$ cat src/rtl/fpu_issue.sv
// Issue side of the FPU unit handshake: launches one operation, waits for the
// unit's result pulse and holds it for register-file writeback.
module fpu_issue #(
  parameter int TIMEOUT = 16,
  parameter int RD_W    = 6
) (
  input  logic            aclk,
  input  logic            areset,
  input  logic            req_valid,
  output logic            req_ready,
  input  logic [31:0]     req_a,
  input  logic [31:0]     req_b,
  input  logic [2:0]      req_op,
  input  logic [RD_W-1:0] req_rd,
  input  logic            req_bitres,
  input  logic            flush,
  output logic            data_valid,
  output logic [31:0]     a_data,
  output logic [31:0]     b_data,
  output logic [2:0]      op_data,
  input  logic [31:0]     c_data,
  input  logic            c_valid,
  output logic            wb_valid,
  input  logic            wb_ready,
  output logic [RD_W-1:0] wb_rd,
  output logic [31:0]     wb_data,
  output logic            busy,
  output logic            err
);

  typedef enum logic [2:0] {S_IDLE, S_ISSUE, S_WAIT, S_WB, S_DRAIN} state_t;

  localparam logic [7:0] TO_LAST = 8'(TIMEOUT - 1);

  state_t     state;
  logic [7:0] cnt;
  logic       bitres;

  function automatic logic [7:0] sat_inc(input logic [7:0] v);
    return (v == 8'hFF) ? v : v + 8'd1;
  endfunction

  function automatic logic [31:0] fmt_result(input logic bit_only, input logic [31:0] raw);
    return bit_only ? {31'b0, raw[0]} : raw;
  endfunction

  always_ff @(posedge aclk) begin
    if (areset) begin
      state      <= S_IDLE;
      cnt        <= 8'd0;
      bitres     <= 1'b0;
      req_ready  <= 1'b1;
      data_valid <= 1'b0;
      wb_valid   <= 1'b0;
      busy       <= 1'b0;
      err        <= 1'b0;
      a_data     <= 32'd0;
      b_data     <= 32'd0;
      op_data    <= 3'd0;
      wb_data    <= 32'd0;
      wb_rd      <= '0;
    end else begin
      data_valid <= 1'b0;
      case (state)
        S_IDLE: begin
          if (c_valid) err <= 1'b1;
          if (req_valid && req_ready && !flush) begin
            a_data     <= req_a;
            b_data     <= req_b;
            op_data    <= req_op;
            wb_rd      <= req_rd;
            bitres     <= req_bitres;
            data_valid <= 1'b1;
            req_ready  <= 1'b0;
            busy       <= 1'b1;
            state      <= S_ISSUE;
          end
        end
        S_ISSUE: begin
          if (c_valid) err <= 1'b1;
          cnt   <= 8'd0;
          state <= flush ? S_DRAIN : S_WAIT;
        end
        S_WAIT: begin
          // A flush that coincides with the result has nothing left to drain.
          if (flush && c_valid) begin
            state     <= S_IDLE;
            req_ready <= 1'b1;
            busy      <= 1'b0;
          end else if (flush) begin
            cnt   <= 8'd0;
            state <= S_DRAIN;
          end else if (c_valid) begin
            wb_data  <= fmt_result(bitres, c_data);
            wb_valid <= 1'b1;
            state    <= S_WB;
          end else if (cnt == TO_LAST) begin
            cnt      <= sat_inc(cnt);
            wb_data  <= 32'd0;
            wb_valid <= 1'b1;
            err      <= 1'b1;
            state    <= S_WB;
          end else begin
            cnt <= sat_inc(cnt);
          end
        end
        S_WB: begin
          if (c_valid) err <= 1'b1;
          if (flush || wb_ready) begin
            wb_valid  <= 1'b0;
            req_ready <= 1'b1;
            busy      <= 1'b0;
            state     <= S_IDLE;
          end
        end
        S_DRAIN: begin
          if (c_valid || cnt == TO_LAST) begin
            if (!c_valid) err <= 1'b1;
            req_ready <= 1'b1;
            busy      <= 1'b0;
            state     <= S_IDLE;
          end else begin
            cnt <= sat_inc(cnt);
          end
        end
        default: begin
          state     <= S_IDLE;
          req_ready <= 1'b1;
          busy      <= 1'b0;
          wb_valid  <= 1'b0;
        end
      endcase
    end
  end

endmodule

$ cat config.mk
export PLATFORM = asap7
export DESIGN_NAME = fpu_issue
export DESIGN_NICKNAME = d
export VERILOG_FILES = /design/src/rtl/fpu_issue.sv
export SDC_FILE = /design/constraint.sdc
export NUM_CORES = 1
export LEC_CHECK = 0
export BUFFER_PORTS_ARGS = -buffer_cell BUFx4_ASAP7_75t_R
export CORE_AREA = 0.8 0.8 12.9 13.1
export CORNER = TC
export CTS_CLUSTER_DIAMETER = 25
export CTS_CLUSTER_SIZE = 25
export DETAILED_ROUTE_END_ITERATION = 6
export DIE_AREA = 0 0 13.7 13.9
export GPL_TIMING_DRIVEN = 0
export PLACE_DENSITY = 0.86
export SLEW_MARGIN = 20
export SYNTH_ARGS = -nofsm -noshare
export SYNTH_HDL_FRONTEND = slang
export SYNTH_SLANG_ARGS = --single-unit
$ cat constraint.sdc
# times in ps, capacitances in fF
create_clock -name aclk -period 400 [get_ports aclk]
set_clock_uncertainty 15 [all_clocks]
set_input_delay 40 -clock aclk [delete_from_list [all_inputs] [get_ports aclk]]
set_output_delay 40 -clock aclk [all_outputs]
set_load 2 [all_outputs]
# After elaboration in Yosys (flattened, before gate mapping)
# Index checks and enable logic that the tools add are counted.
# op_classes
add_sub_neg,1
n_eq_ne,20
mux,41
n_bitwise,5
reduce_logical,20
# op_table
operator,n
2-to-1 mux 32 bit,3
2-to-1 mux 8 bit,5
2-to-1 mux 3 bit,8
case mux 8 bit (3 select lines),1
"!= test 2 bit, second input constant",10
2-to-1 mux 1 bit,19
case mux 3 bit (5 select lines),1
AND reduction 4 bit,3
case mux 1 bit (5 select lines),2
AND reduction 5 bit,2
"adder 8 x 1 -> 8 bit, second input constant",1
"== test 8 x 4 -> 1 bit, second input constant",1
"== test 8 bit, second input constant",1
AND reduction 8 bit,1
"== test 3 x 2 -> 1 bit, second input constant",2
"!= test 3 bit, second input constant",2
case mux 1 bit (3 select lines),2
nonzero test 3 bit,2
OR reduction 3 bit,2
"!= test 5 bit, second input constant",1
inverter 1 bit,5
"== test 3 x 1 -> 1 bit, second input constant",1
"== test 3 bit, second input constant",1
logical AND 1 bit,3
other kinds (7),8
# word_totals
reg_bits,122
input_bits,112
output_inout_bits,110
elab_cells,100

# Logic depth before layout (Yosys ltp)
# Gate-level depths: netlist of run 1.
# logic_depth
ltp_word,6
depth_mapped,7
ltp_nobuf,5

# Worst setup path before layout of run 1
# OpenSTA, ideal clock, no wires.
# synth_path
path_type,register to register
from,register cnt[4]
to,register wb_data[10]
setup_ps,18.0
arrival_time_ps,234.1
t_required_ps,367.0
path_slack_ps,132.9
path_stages_with_launch,7
n_path_buf,1
synth_period_minus_slack_ps,267.1
cell_sequence,DFFHQNx1 -> AND4x1 -> AO31x2 -> AND2x4 -> BUFx4f -> AND3x1 -> OA21x2
# synth_via
elab_chain_len,3
# synth_lines
item,line,rtl
from (decl),36,logic [7:0] cnt;
from (signal assigned),98,cnt <= sat_inc(cnt);
from (signal assigned),104,cnt <= sat_inc(cnt);
from (signal assigned),123,cnt <= sat_inc(cnt);
== test 8 x 4 -> 1 bit,97,end else if (cnt == TO_LAST) begin
nonzero test 2 bit (no line),-,
AND reduction 4 bit (no line),-,
to (signal assigned),94,"wb_data <= fmt_result(bitres, c_data);"
to (decl),26,"output logic [31:0] wb_data,"
# Every way passes these cells.
# A chain may end at the register's enable or synchronous reset.

# Worst setup path in the final report of run 1
# layout_path
from,register cnt[4]
to,register wb_data[13]
# Same word-level chain as after synthesis.

==> results of run 1 <==
-- cell usage after synthesis --
library cell | count | area (µm²)
AND2x2_ASAP7_75t_R | 4 | 0.350
AND2x4_ASAP7_75t_R | 2 | 0.292
AND3x1_ASAP7_75t_R | 40 | 3.50
AND4x1_ASAP7_75t_R | 3 | 0.306
AND5x1_ASAP7_75t_R | 1 | 0.117
AO21x1_ASAP7_75t_R | 93 | 8.14
AO31x2_ASAP7_75t_R | 1 | 0.233
AO32x1_ASAP7_75t_R | 1 | 0.117
AOI211x1_ASAP7_75t_R | 2 | 0.350
AOI21x1_ASAP7_75t_R | 5 | 0.583
AOI221x1_ASAP7_75t_R | 6 | 1.22
BUFx2_ASAP7_75t_R | 31 | 2.26
BUFx3_ASAP7_75t_R | 10 | 0.875
BUFx4f_ASAP7_75t_R | 8 | 0.933
BUFx6f_ASAP7_75t_R | 3 | 0.437
DFFHQNx1_ASAP7_75t_R | 122 | 35.6
INVx1_ASAP7_75t_R | 120 | 5.25
INVx2_ASAP7_75t_R | 2 | 0.117
NAND2x1_ASAP7_75t_R | 5 | 0.437
NAND2x2_ASAP7_75t_R | 1 | 0.146
NOR2x1_ASAP7_75t_R | 37 | 3.24
NOR3x1_ASAP7_75t_R | 1 | 0.160
NOR3x2_ASAP7_75t_R | 1 | 0.292
OA211x2_ASAP7_75t_R | 77 | 8.98
OA21x2_ASAP7_75t_R | 35 | 3.57
OAI21x1_ASAP7_75t_R | 2 | 0.233
OR2x2_ASAP7_75t_R | 7 | 0.612
OR3x1_ASAP7_75t_R | 5 | 0.437
OR3x2_ASAP7_75t_R | 1 | 0.102
OR4x1_ASAP7_75t_R | 2 | 0.204
-- per-layer routing --
metal,GRT usage,part of all wire,wire (µm)
M2,0.296,0.32,760
M3,0.333,0.52,1240
M4,0.0474,0.10,243
M5,0.0656,0.064,154
M6,0,0,0
M7,0,0,0
-- final timing paths --
check        startpoint           to
max              cnt[4]  wb_data[13]
min           c_data[1]   wb_data[1]
max reg2reg      cnt[4]  wb_data[13]
min reg2reg        busy         busy
-- layout make-up --
class                   count  area (µm²)
repair buffers            406        36.0
flip-flops and latches    122        35.6
multi-input cells         332        33.6
fillers                   534        21.6
clock buffers              25        6.40
inverters                 122        5.37
plain buffers              52        4.51
well taps                  90        2.62
clock inverters             7       0.598
-- per-stage QoR --
step,utilization,hold WS (ps),instance area (µm²)
finish,0.852,2.04,125
global route,0.852,0.0136,125
CTS,0.851,1.95,125
detailed placement,0.712,44.8,104
global placement,0.712,44.1,104
floorplan,-,41.7,79.1
-- placed cells by master (no fill, tap or decap) --
cell type,n
AOI221x1_ASAP7_75t_R,6
NOR3x1_ASAP7_75t_R,1
OA21x2_ASAP7_75t_R,35
INVx3_ASAP7_75t_R,4
NOR3x2_ASAP7_75t_R,1
AND4x1_ASAP7_75t_R,3
AND2x2_ASAP7_75t_R,4
BUFx6f_ASAP7_75t_R,3
AO31x2_ASAP7_75t_R,1
OA211x2_ASAP7_75t_R,77
BUFx4_ASAP7_75t_R,221
AOI21x1_ASAP7_75t_R,5
AND3x1_ASAP7_75t_R,40
OR4x1_ASAP7_75t_R,2
BUFx10_ASAP7_75t_R,18
BUFx24_ASAP7_75t_R,6
OR3x2_ASAP7_75t_R,1
AND2x4_ASAP7_75t_R,2
INVx2_ASAP7_75t_R,2
AOI211x1_ASAP7_75t_R,2
AND5x1_ASAP7_75t_R,1
INVx5_ASAP7_75t_R,3
OAI21x1_ASAP7_75t_R,2
AO21x1_ASAP7_75t_R,93
DFFHQNx1_ASAP7_75t_R,122
BUFx3_ASAP7_75t_R,10
INVx1_ASAP7_75t_R,120
NAND2x2_ASAP7_75t_R,1
OR3x1_ASAP7_75t_R,5
BUFx4f_ASAP7_75t_R,8
AO32x1_ASAP7_75t_R,1
NAND2x1_ASAP7_75t_R,5
OR2x2_ASAP7_75t_R,7
NOR2x1_ASAP7_75t_R,37
BUFx2_ASAP7_75t_R,217
-- where the power goes --
group	total, mW	switching [mW]	leakage [nW]	internal, mW
clock network	0.519	0.166	10.6	0.353
logic	0.327	0.149	94.1	0.178
registers	0.425	0.0113	27.1	0.413
-- what timing repair did --
item                                   CTS  global route
hold buffers                           184             2
endpoints found under the hold margin  114             2
setup buffers                            0             0
-- flip-flops by register name, summed over array words and instances (netlist names), 3 cells and up --
signal	flops
cnt	8
wb_rd	6
op_data	3
a_data	32
state	3
wb_data	32
b_data	32
-- worst max-delay path: stages, from the launching register on --
cell                  delay [ps]
DFFHQNx1_ASAP7_75t_R          76
AND4x1_ASAP7_75t_R            45
AO31x2_ASAP7_75t_R            29
AND2x4_ASAP7_75t_R            29
BUFx4f_ASAP7_75t_R            28
AND3x1_ASAP7_75t_R            27
OA21x2_ASAP7_75t_R            22
-- cells by family (layout without fill, tap and decap cells) --
kind of cell / Yosys count / after routing / share of synthesized area
AO/OA/AOI/OAI: 222 / 222 / 0.296
buffers and inverters: 174 / 612 / 0.125
flip-flops: 122 / 122 / 0.450
AND/OR/NAND/NOR: 110 / 110 / 0.129
==> results.py, run 1 <==
metrics = {
    "worst_setup_path": {
        "critical_path_required_ps": 455,
        "setup.worst_path.class": "flop to flop",
        "worstPathArrival_ps": 344,
        "sort_of_element_at_the_start_of_the_critical_path": "flop",
        "timing.critical_path.fanout_max": 10,
        "endpoint_kind": "flop",
        "timing.reg2reg.setup_slack_ps": 111,
        "worst-r2r-cell-count": 6,
    },
    "synthesis": {
        "netlist_area_um2": 79.1,
        "ys_warn_count": 1,
        "portion_of_the_post_synthesis_area_used_by_sequential_elements": 0.450,
        "syn_area_per_cell_um2": 0.126,
        "synth_seq_cells": 122,
        "postSynthCellCount": 628,
        "post_synth_num_cell_types": 30,
        "syn_nets": 740,
    },
    "cts": {
        "buffer_type_at_the_clock_tree_root": "BUFx4_ASAP7_75t_R",
        "clk_latency_ps": 84,
        "clock_sink_count": 122,
        "number_of_buffers_added_by_the_clock_tree_synthesis_step": 17,
        "post_cts_resized": 0,
        "clk_pin_slew_ps": 15,
        "clock_tree_from_tritoncts": "built",
        "number_of_buffers_between_clock_root_and_the_deepest_sink": 2,
        "htreeDepth": 4,
    },
    "pwr": {
        "total_power_mw": 1.27,
        "vdd.ir_drop.worst_v": 0.00480,
        "p_leak_nw": 132,
        "cellPowerDensity_nw_per_um2": 10200,
    },
    "placement": {
        "preCtsSetupSlack_ps": 116,
        "place.detailed.instances": 938,
        "port_buffers": 220,
        "detailedPlacementHpwl_um": 1510,
        "routabilityCongestion": 0.582,
    },
    "min_path": {
        "min_path_cells": 4,
        "min_path_type": "primary input to flop",
    },
    "flow_run": {
        "cap_violations": 0,
    },
    "global_route": {
        "grt_pass1_wl_um": 3730,
        "groute.usage.overall": 0.153,
        "largest_net_degree_at_the_start_of_global_routing": 17,
        "grt_remaining_overflow": 0,
        "first_global_vias": 7642,
    },
    "timing": {
        "finalSetupViolCount": 0,
        "grt_setup_unrepaired": "no",
        "timing.final.ws_setup_ps": 111,
        "worst_slew_pin_slew_ps": 81.4,
        "finalMaxSlewViolations": 0,
        "hold_viol_final": 0,
        "final.period_utilization": 0.722,
        "max_clock_freq_ghz": 3.46,
        "slew_headroom": 0.746,
        "sum_of_negative_setup_slack_ps": 0,
        "period_minus_slack_ps": 289,
    },
    "floorplan": {
        "core.rowCount": 45,
        "die_x_um": 13.7,
        "io_pins": 222,
        "core-area_um2": 146,
        "fp.dieArea_um2": 190,
        "initial_utilization": 0.540,
        "die_h_um": 13.9,
    },
    "route": {
        "detailedRoute.firstIterationViolations": 171,
        "routed_wirelength_um": 2400,
        "drt_pass_1_iters": 4,
        "routed-via-count": 7827,
        "wire_per_inst_um": 2.07,
        "detail_route.vias_per_cell": 6.77,
        "drc": 0,
        "post_route_antenna_net_violation_count": 0,
    },
    "cells_and_area": {
        "n_antenna_cell": 0,
        "final_layout_size_suffix_gt1_frac": 0.583,
        "design.final.nets": 1165,
        "syn2layout_area_growth_pct": 57.7,
        "post_layout_nonfiller_instances": 1156,
    },
    "status": {
        "outcome": "completed",
    },
}
(Power assumes the default switching activity.)
==> inputs of run 2 (changes only) <==
--- a/config.mk
+++ b/config.mk
@@ -5,15 +5,16 @@
 export SDC_FILE = /design/constraint.sdc
 export NUM_CORES = 1
 export LEC_CHECK = 0
+export ABC_AREA = 1
 export BUFFER_PORTS_ARGS = -buffer_cell BUFx4_ASAP7_75t_R
-export CORE_AREA = 0.8 0.8 12.9 13.1
+export CORE_AREA = 0.8 0.8 14.3 14.5
 export CORNER = TC
 export CTS_CLUSTER_DIAMETER = 25
 export CTS_CLUSTER_SIZE = 25
 export DETAILED_ROUTE_END_ITERATION = 6
-export DIE_AREA = 0 0 13.7 13.9
+export DIE_AREA = 0 0 15.1 15.3
 export GPL_TIMING_DRIVEN = 0
-export PLACE_DENSITY = 0.86
+export PLACE_DENSITY = 0.78
 export SLEW_MARGIN = 20
 export SYNTH_ARGS = -nofsm -noshare
 export SYNTH_HDL_FRONTEND = slang
==> constraint.sdc (replaced) <==
# times in ps, capacitances in fF
create_clock -name aclk -period 240 [get_ports aclk]
set_clock_uncertainty 15 [all_clocks]
set_input_delay 24 -clock aclk [delete_from_list [all_inputs] [get_ports aclk]]
set_output_delay 24 -clock aclk [all_outputs]
set_load 2 [all_outputs]
==> run 2 against run 1 <==
Compared with the run above:
- the flow now finishes with violations (setup timing)
- combinational power is 72% higher
- sequential cell count is the same
- critical endpoint is now cnt[6]
- largest power group unchanged
- global-route usage decreased by 2.9 points
- maximum frequency up 10%
- die area rose by 21%
- setup slack got worse by 130 ps
- via count increased by 2.7%
==> results.py, run 2 <==
metrics = {
    "timing": {
        "slew_headroom": 0.789,
        "grt_setup_unrepaired": "yes",
        "worst_slew_pin_slew_ps": 67.4,
        "whs_ps": 2.82,
        "hold_viol_final": 0,
        "finalSetupViolCount": 117,
        "finalMaxSlewViolations": 0,
        "max_clock_freq_ghz": 3.82,
        "period_minus_slack_ps": 262,
        "final.period_utilization": 1.09,
        "timing.final.ws_setup_ps": -21.7,
    },
    "cts": {
        "clk_pin_slew_ps": 15,
        "number_of_buffers_added_by_the_clock_tree_synthesis_step": 17,
        "buffer_type_at_the_clock_tree_root": "BUFx4_ASAP7_75t_R",
        "number_of_buffers_between_clock_root_and_the_deepest_sink": 2,
        "clock_sink_count": 122,
        "clock_tree_from_tritoncts": "built",
        "htreeDepth": 4,
        "clk_latency_ps": 83,
    },
    "worst_setup_path": {
        "critPathSlowestCell": "DFFHQNx1_ASAP7_75t_R",
        "endpoint_kind": "flop",
        "timing.critical_path.cells": "BUFx12 > INVx8 > NAND2x2 > NOR2x2 > NAND2x2 > OAI21x1 > NOR2x2 > NAND2x1 > AOI21x1",
        "timing.critical_path.fanout_max": 8,
        "setup.worst_path.class": "flop to flop",
        "worstPathArrival_ps": 313,
        "critical-path-max-stage-delay_ps": 54,
        "worst_path_dominant_cell_family": "simple AND/OR/NAND/NOR gates",
        "sort_of_element_at_the_start_of_the_critical_path": "flop",
        "critical_path_required_ps": 291,
        "cp_num_buf_inv": 2,
    },
    "cells_and_area": {
        "n_antenna_cell": 0,
        "layout_commonest_cell": "BUFx2_ASAP7_75t_R",
        "design.final.nets": 1329,
        "fillers": 748,
        "multi_input_comb_area_um2": 38.8,
        "commonest_non_fill_non_tap_cells_in_the_layout": "BUFx2_ASAP7_75t_R (253), BUFx4_ASAP7_75t_R (219), OA21x2_ASAP7_75t_R (183), INVx1_ASAP7_75t_R (157), DFFHQNx1_ASAP7_75t_R (122)",
        "seqCellArea_um2": 35.6,
        "syn2layout_area_growth_pct": 67.7,
        "final_layout_size_suffix_gt1_frac": 0.645,
        "top_regs": "a_data: 32 flops, b_data: 32 flops, wb_data: 32 flops",
        "final_instance_area_um2": 141,
    },
    "synthesis": {
        "yosys.area.top_type_share": 0.422,
        "synth_most_common_cell": "OA21x2_ASAP7_75t_R",
        "post_synth_num_cell_types": 23,
        "xor_xnor_cell_area_share_of_the_yosys_netlist": 0,
        "synth.top_cells.by_area": "DFFHQNx1_ASAP7_75t_R (42%), OA21x2_ASAP7_75t_R (22%), INVx1_ASAP7_75t_R (8.4%)",
        "synth_comb_area_leader": "compound AO/OA/AOI/OAI gates",
        "post_synth_most_frequent_cells": "OA21x2_ASAP7_75t_R (183), INVx1_ASAP7_75t_R (162), DFFHQNx1_ASAP7_75t_R (122), NOR2x1_ASAP7_75t_R (56), BUFx2_ASAP7_75t_R (37)",
        "synth_seq_cells": 122,
        "synth-adder-area-share": 0,
        "portion_of_the_post_synthesis_area_used_by_sequential_elements": 0.422,
        "syn_area_per_cell_um2": 0.120,
        "syn_nets": 812,
        "ys_warn_count": 1,
        "postSynthCellCount": 700,
        "complex_gate_fraction_of_the_synthesized_area": 0.313,
        "yosysTopAreaCell": "DFFHQNx1_ASAP7_75t_R",
        "synth_async_sr_flop_share": 0,
        "netlist_area_um2": 84.3,
        "ys.flop_type": "DFFHQNx1_ASAP7_75t_R",
        "synthSimpleGateAreaFrac": 0.131,
    },
    "placement": {
        "port_buffers": 218,
        "dpl-instance-area_um2": 112,
        "routabilityCongestion": 0.570,
        "detailedPlacementHpwl_um": 1430,
    },
    "pwr": {
        "cellPowerDensity_nw_per_um2": 14100,
        "p_leak_nw": 159,
        "vdd.ir_drop.worst_v": 0.00572,
    },
    "min_path": {
        "min_path_type": "primary input to flop",
    },
    "route": {
        "routed-via-count": 8038,
        "post_route_antenna_net_violation_count": 0,
        "detail_route.vias_per_cell": 6.05,
        "drc": 0,
        "dr_wl_m3_um": 1180,
        "m4RoutedLength_um": 249,
        "drt_pass_1_iters": 4,
        "m2_length_um": 842,
        "routed_wirelength_um": 2380,
        "wire_per_inst_um": 1.79,
        "detailedRoute.firstIterationViolations": 119,
    },
    "status": {
        "failed_checks": "setup timing",
        "outcome": "complete, but fails checks",
    },
    "floorplan": {
        "die_h_um": 15.3,
        "core-area_um2": 182,
        "initial_utilization": 0.465,
        "core.rowCount": 50,
        "fp.dieArea_um2": 231,
        "io_pins": 222,
        "die_x_um": 15.1,
    },
    "global_route": {
        "first_global_vias": 7645,
        "largest_net_degree_at_the_start_of_global_routing": 17,
        "grt_remaining_overflow": 0,
        "groute.usage.overall": 0.123,
        "grt_pass1_wl_um": 3640,
    },
    "flow_run": {
        "cap_violations": 0,
    },
}
==> run 2: cell count changes in the layout (fill, tap and decap cells not counted), moves of 18 or more <==
cell | before | now
BUFx2_ASAP7_75t_R | 217 | 253
OA21x2_ASAP7_75t_R | 35 | 183
OAI21x1_ASAP7_75t_R | 2 | 23
OA211x2_ASAP7_75t_R | 77 | 1
BUFx6f_ASAP7_75t_R | 3 | 24
AO21x1_ASAP7_75t_R | 93 | 34
AND3x1_ASAP7_75t_R | 40 | 3
BUFx3_ASAP7_75t_R | 10 | 31
INVx1_ASAP7_75t_R | 120 | 157
NAND2x1_ASAP7_75t_R | 5 | 23
==> run 2: worst paths after layout <==
path | startpoint | end | slack [ps] | cells past startpoint
setup / recovery | state[1] | cnt[6] | -22 | 9
hold / removal | c_data[9] | wb_data[9] | 3 | 6
setup reg to reg | state[1] | cnt[6] | -22 | 9
hold reg to reg | err | err | 40 | 1
==> run 2: through the flow <==
stage | instances | setup TNS [ps] | util | worst slack, ps | total power, mW
global placement | 1018 | -4096 | 0.615 | -64.6 | 1.16
floorplan | 700 | -2061 | - | -42.5 | 1.01
detailed placement | 1018 | -4153 | 0.615 | -66.6 | 1.16
finish | 1329 | -2050 | 0.779 | -21.7 | 2.00
CTS | 1298 | -1698 | 0.762 | -20.9 | 1.98
global route | 1329 | -3059 | 0.779 | -30.8 | 2.05
==> run 2: layout make-up <==
| type | instances | share of cell area |
|---|---|---|
| flip-flops and latches | 122 | 0.251 |
| clock inverters | 9 | 0.00742 |
| repair buffers | 498 | 0.313 |
| well taps | 100 | 0.0206 |
| plain buffers | 43 | 0.0449 |
| inverters | 165 | 0.0534 |
| clock buffers | 22 | 0.0353 |
| multi-input cells | 370 | 0.274 |
==> run 2: worst min-delay path: cells and delay by family <==
family                 cells  cell delay, ps
AO/OA/AOI/OAI              1              19
buffers and inverters      4              63
AND/OR/NAND/NOR            1               8
==> run 2: kinds of logic (layout without fill, tap and decap cells) <==
group,after synthesis,in the layout
compound gates,258,258
buf+inv,209,737
simple gates,111,112
flops,122,122
==> run 2: metal layers <==
layer / up-vias / track usage / part of all wire
M7: - / 0 / 0.0013
M6: 2 / 0 / 0
M5: 2 / 0.0395 / 0.047
M4: 150 / 0.0397 / 0.10
M3: 538 / 0.254 / 0.49
M2: 4139 / 0.267 / 0.35
M1: 3207 / - / -
==> run 2: what timing repair did <==
action	CTS	global route
hold buffers	217	18
pin swaps	25	22
setup buffers	27	10
gates resized for setup	45	16
hold endpoints to repair	121	25
endpoints found under the setup margin	119	121
gates cloned	6	3
==> run 2: power breakdown <==
part           switching, mW  internal, mW
sequential            0.0154         0.682
clock                  0.279         0.460
combinational          0.242         0.320
total                  0.536          1.46
==> inputs of run 3 (changes only) <==
==> config.mk (replaced) <==
export PLATFORM = asap7
export DESIGN_NAME = fpu_issue
export DESIGN_NICKNAME = d
export VERILOG_FILES = /design/src/rtl/fpu_issue.sv
export SDC_FILE = /design/constraint.sdc
export NUM_CORES = 1
export LEC_CHECK = 0
export BUFFER_PORTS_ARGS = -buffer_cell BUFx4_ASAP7_75t_R
export CORE_AREA = 0.8 0.8 14.1 14.3
export CORNER = TC
export CTS_CLUSTER_DIAMETER = 25
export CTS_CLUSTER_SIZE = 25
export DETAILED_ROUTE_END_ITERATION = 6
export DIE_AREA = 0 0 14.9 15.1
export GPL_TIMING_DRIVEN = 0
export PLACE_DENSITY = 0.76
export SLEW_MARGIN = 20
export SYNTH_ARGS = -nofsm -noshare
export SYNTH_HDL_FRONTEND = slang
export SYNTH_SLANG_ARGS = --single-unit
==> run 3 against run 2 <==
Compared with the run above:
- the flow still finishes with violations (setup timing)
- count of clock-buffer cells in the layout is 7 higher
- highest routed layer is now M5
- critical path depth is 3 lower
- die area is 2.6% lower
- non-clock buffer count is 65 higher
- largest power group is now registers
- combinational power is 21% higher
- global-route usage is 0.26 points lower
- sequential share of layout area is 0.26 points higher
- maximum frequency is 0.81% lower
- wire length is 7.8% higher
==> results.py, run 3 (synthesis results as in run 1) <==
metrics = {
    "floorplan": {
        "die_x_um": 14.9,
        "fp.dieArea_um2": 225,
        "io_pins": 222,
        "initial_utilization": 0.450,
        "core.rowCount": 49,
        "core-area_um2": 176,
        "die_h_um": 15.1,
    },
    "cells_and_area": {
        "commonest_non_fill_non_tap_cells_in_the_layout": "BUFx2_ASAP7_75t_R (316), BUFx4_ASAP7_75t_R (222), DFFHQNx1_ASAP7_75t_R (120), INVx1_ASAP7_75t_R (118), AO21x1_ASAP7_75t_R (93)",
        "syn2layout_area_growth_pct": 77.2,
        "fillers": 677,
        "top_regs": "a_data: 32 flops, b_data: 32 flops, wb_data: 32 flops",
        "final_layout_size_suffix_gt1_frac": 0.656,
        "finish.utilization": 0.797,
        "final_instance_area_um2": 140,
        "layout_commonest_cell": "BUFx2_ASAP7_75t_R",
        "n_antenna_cell": 0,
        "design.final.nets": 1313,
    },
    "worst_setup_path": {
        "setup.worst_path.class": "flop to flop",
        "worstPathArrival_ps": 314,
        "worst-r2r-cell-count": 6,
        "rr_endpoint": "cnt[6]",
        "sort_of_element_at_the_start_of_the_critical_path": "flop",
        "timing.reg2reg.setup_slack_ps": -24,
        "endpoint_kind": "flop",
        "timing.critical_path.fanout_max": 5,
        "critical_path_required_ps": 290,
        "rr_startpoint": "cnt[1]",
    },
    "timing": {
        "final.period_utilization": 1.10,
        "worst_slew_pin_slew_ps": 67.1,
        "finalSetupViolCount": 120,
        "finalMaxSlewViolations": 0,
        "period_minus_slack_ps": 264,
        "timing.final.ws_setup_ps": -23.8,
        "max_clock_freq_ghz": 3.79,
        "slew_headroom": 0.790,
        "grt_setup_unrepaired": "yes",
        "hold_viol_final": 0,
    },
    "global_route": {
        "global_route.usage.m3": 0.254,
        "gr-usage-m4": 0.0414,
        "grt_remaining_overflow": 0,
        "grt_util_m2": 0.248,
        "first_global_vias": 7532,
        "busiest_layer": "M3",
        "groute.usage.overall": 0.121,
        "largest_net_degree_at_the_start_of_global_routing": 17,
        "grt_pass1_wl_um": 3560,
    },
    "cts": {
        "clk_pin_slew_ps": 14,
        "number_of_buffers_added_by_the_clock_tree_synthesis_step": 17,
        "htreeDepth": 4,
        "clock_sink_count": 122,
        "clock_tree_from_tritoncts": "built",
        "number_of_buffers_between_clock_root_and_the_deepest_sink": 2,
        "buffer_type_at_the_clock_tree_root": "BUFx4_ASAP7_75t_R",
        "clk_latency_ps": 83,
    },
    "min_path": {
        "whs_endpoint": "b_data[7]",
        "min_path_cells": 4,
        "holdCritStartpoint": "req_b[7]",
        "min_path_type": "primary input to flop",
    },
    "route": {
        "routed-via-count": 8315,
        "post_route_antenna_net_violation_count": 0,
        "drc": 0,
        "wire_per_inst_um": 1.96,
        "detail_route.vias_per_cell": 6.34,
        "detailedRoute.firstIterationViolations": 180,
        "drt_pass_1_iters": 4,
        "routed_wirelength_um": 2570,
    },
    "placement": {
        "routabilityCongestion": 0.579,
        "port_buffers": 220,
        "detailedPlacementHpwl_um": 1500,
        "dpl-instance-area_um2": 105,
    },
    "pwr": {
        "p_leak_nw": 157,
        "cellPowerDensity_nw_per_um2": 14900,
        "vdd.ir_drop.worst_v": 0.00610,
    },
    "status": {
        "outcome": "complete, but fails checks",
        "failed_checks": "setup timing",
    },
    "flow_run": {
        "cap_violations": 0,
    },
}
## run 3: final cells by class
type                            instances  area (µm²)  share of cell area
Buffer                                 52        6.47              0.0462
Timing Repair Buffer                  554        49.1               0.350
Clock inverter                          3       0.219             0.00156
Sequential cell                       122        35.6               0.254
Inverter                              122        5.48              0.0391
Clock buffer                           29        5.26              0.0376
Tap cell                               98        2.86              0.0204
Multi-Input combinational cell        332        35.2               0.251
## run 3: critical path: stages, from the launching register on
cell	delay, ps
DFFHQNx2_ASAP7_75t_R	69
NOR3x2_ASAP7_75t_R	22
AO31x2_ASAP7_75t_R	27
OR3x2_ASAP7_75t_R	46
BUFx6f_ASAP7_75t_R	25
AO21x1_ASAP7_75t_R	24
AOI221x1_ASAP7_75t_R	16
## run 3: worst max path at each step
stage | startpoint | end | slack [ps] | cells after the start
6_report | cnt[1] | cnt[6] | -24 | 6
3_5_place_dp | cnt[4] | wb_data[28] | -40 | 6
5_1_grt | cnt[0] | cnt[6] | -32 | 7
3_3_place_gp | cnt[4] | wb_data[30] | -38 | 6
4_1_cts | cnt[2] | cnt[6] | -27 | 6
2_1_floorplan | cnt[4] | wb_data[1] | -24 | 6
## run 3: per-layer routing
layer | share of wire | wire length, µm | vias to the layer above
M7 | 0 | 0 | -
M6 | 0 | 0 | 0
M5 | 0.048 | 124 | 0
M4 | 0.095 | 243 | 148
M3 | 0.53 | 1360 | 607
M2 | 0.33 | 842 | 4318
M1 | - | - | 3242
## run 3: stage by stage
step | worst slack, ps | std cells | hold WS [ps] | total power [mW] | TNS, ps
2_1_floorplan | -23.7 | 628 | 28.4 | 1.05 | -884
3_3_place_gp | -37.5 | 946 | 43.7 | 1.21 | -2156
3_5_place_dp | -40.0 | 946 | 44.0 | 1.21 | -2306
4_1_cts | -26.7 | 1196 | -28.7 | 1.96 | -773
5_1_grt | -32.0 | 1312 | -3.20 | 2.13 | -2527
6_report | -23.8 | 1312 | 1.39 | 2.08 | -1925
## run 3: power by group
part / leakage [nW] / internal, mW / switching, mW / total (mW)
Clock: 7.92 / 0.447 / 0.244 / 0.691
Sequential: 27.2 / 0.690 / 0.0188 / 0.709
Combinational: 122 / 0.403 / 0.278 / 0.682
## run 3: what timing repair did
item / in CTS / in global routing
pin swaps: 9 / 21
endpoints found under the setup margin: 105 / 104
hold buffers: 200 / 89
endpoints found under the hold margin: 118 / 87
gates cloned: 2 / 8
resized for setup: 24 / 73
setup buffers: 16 / 19
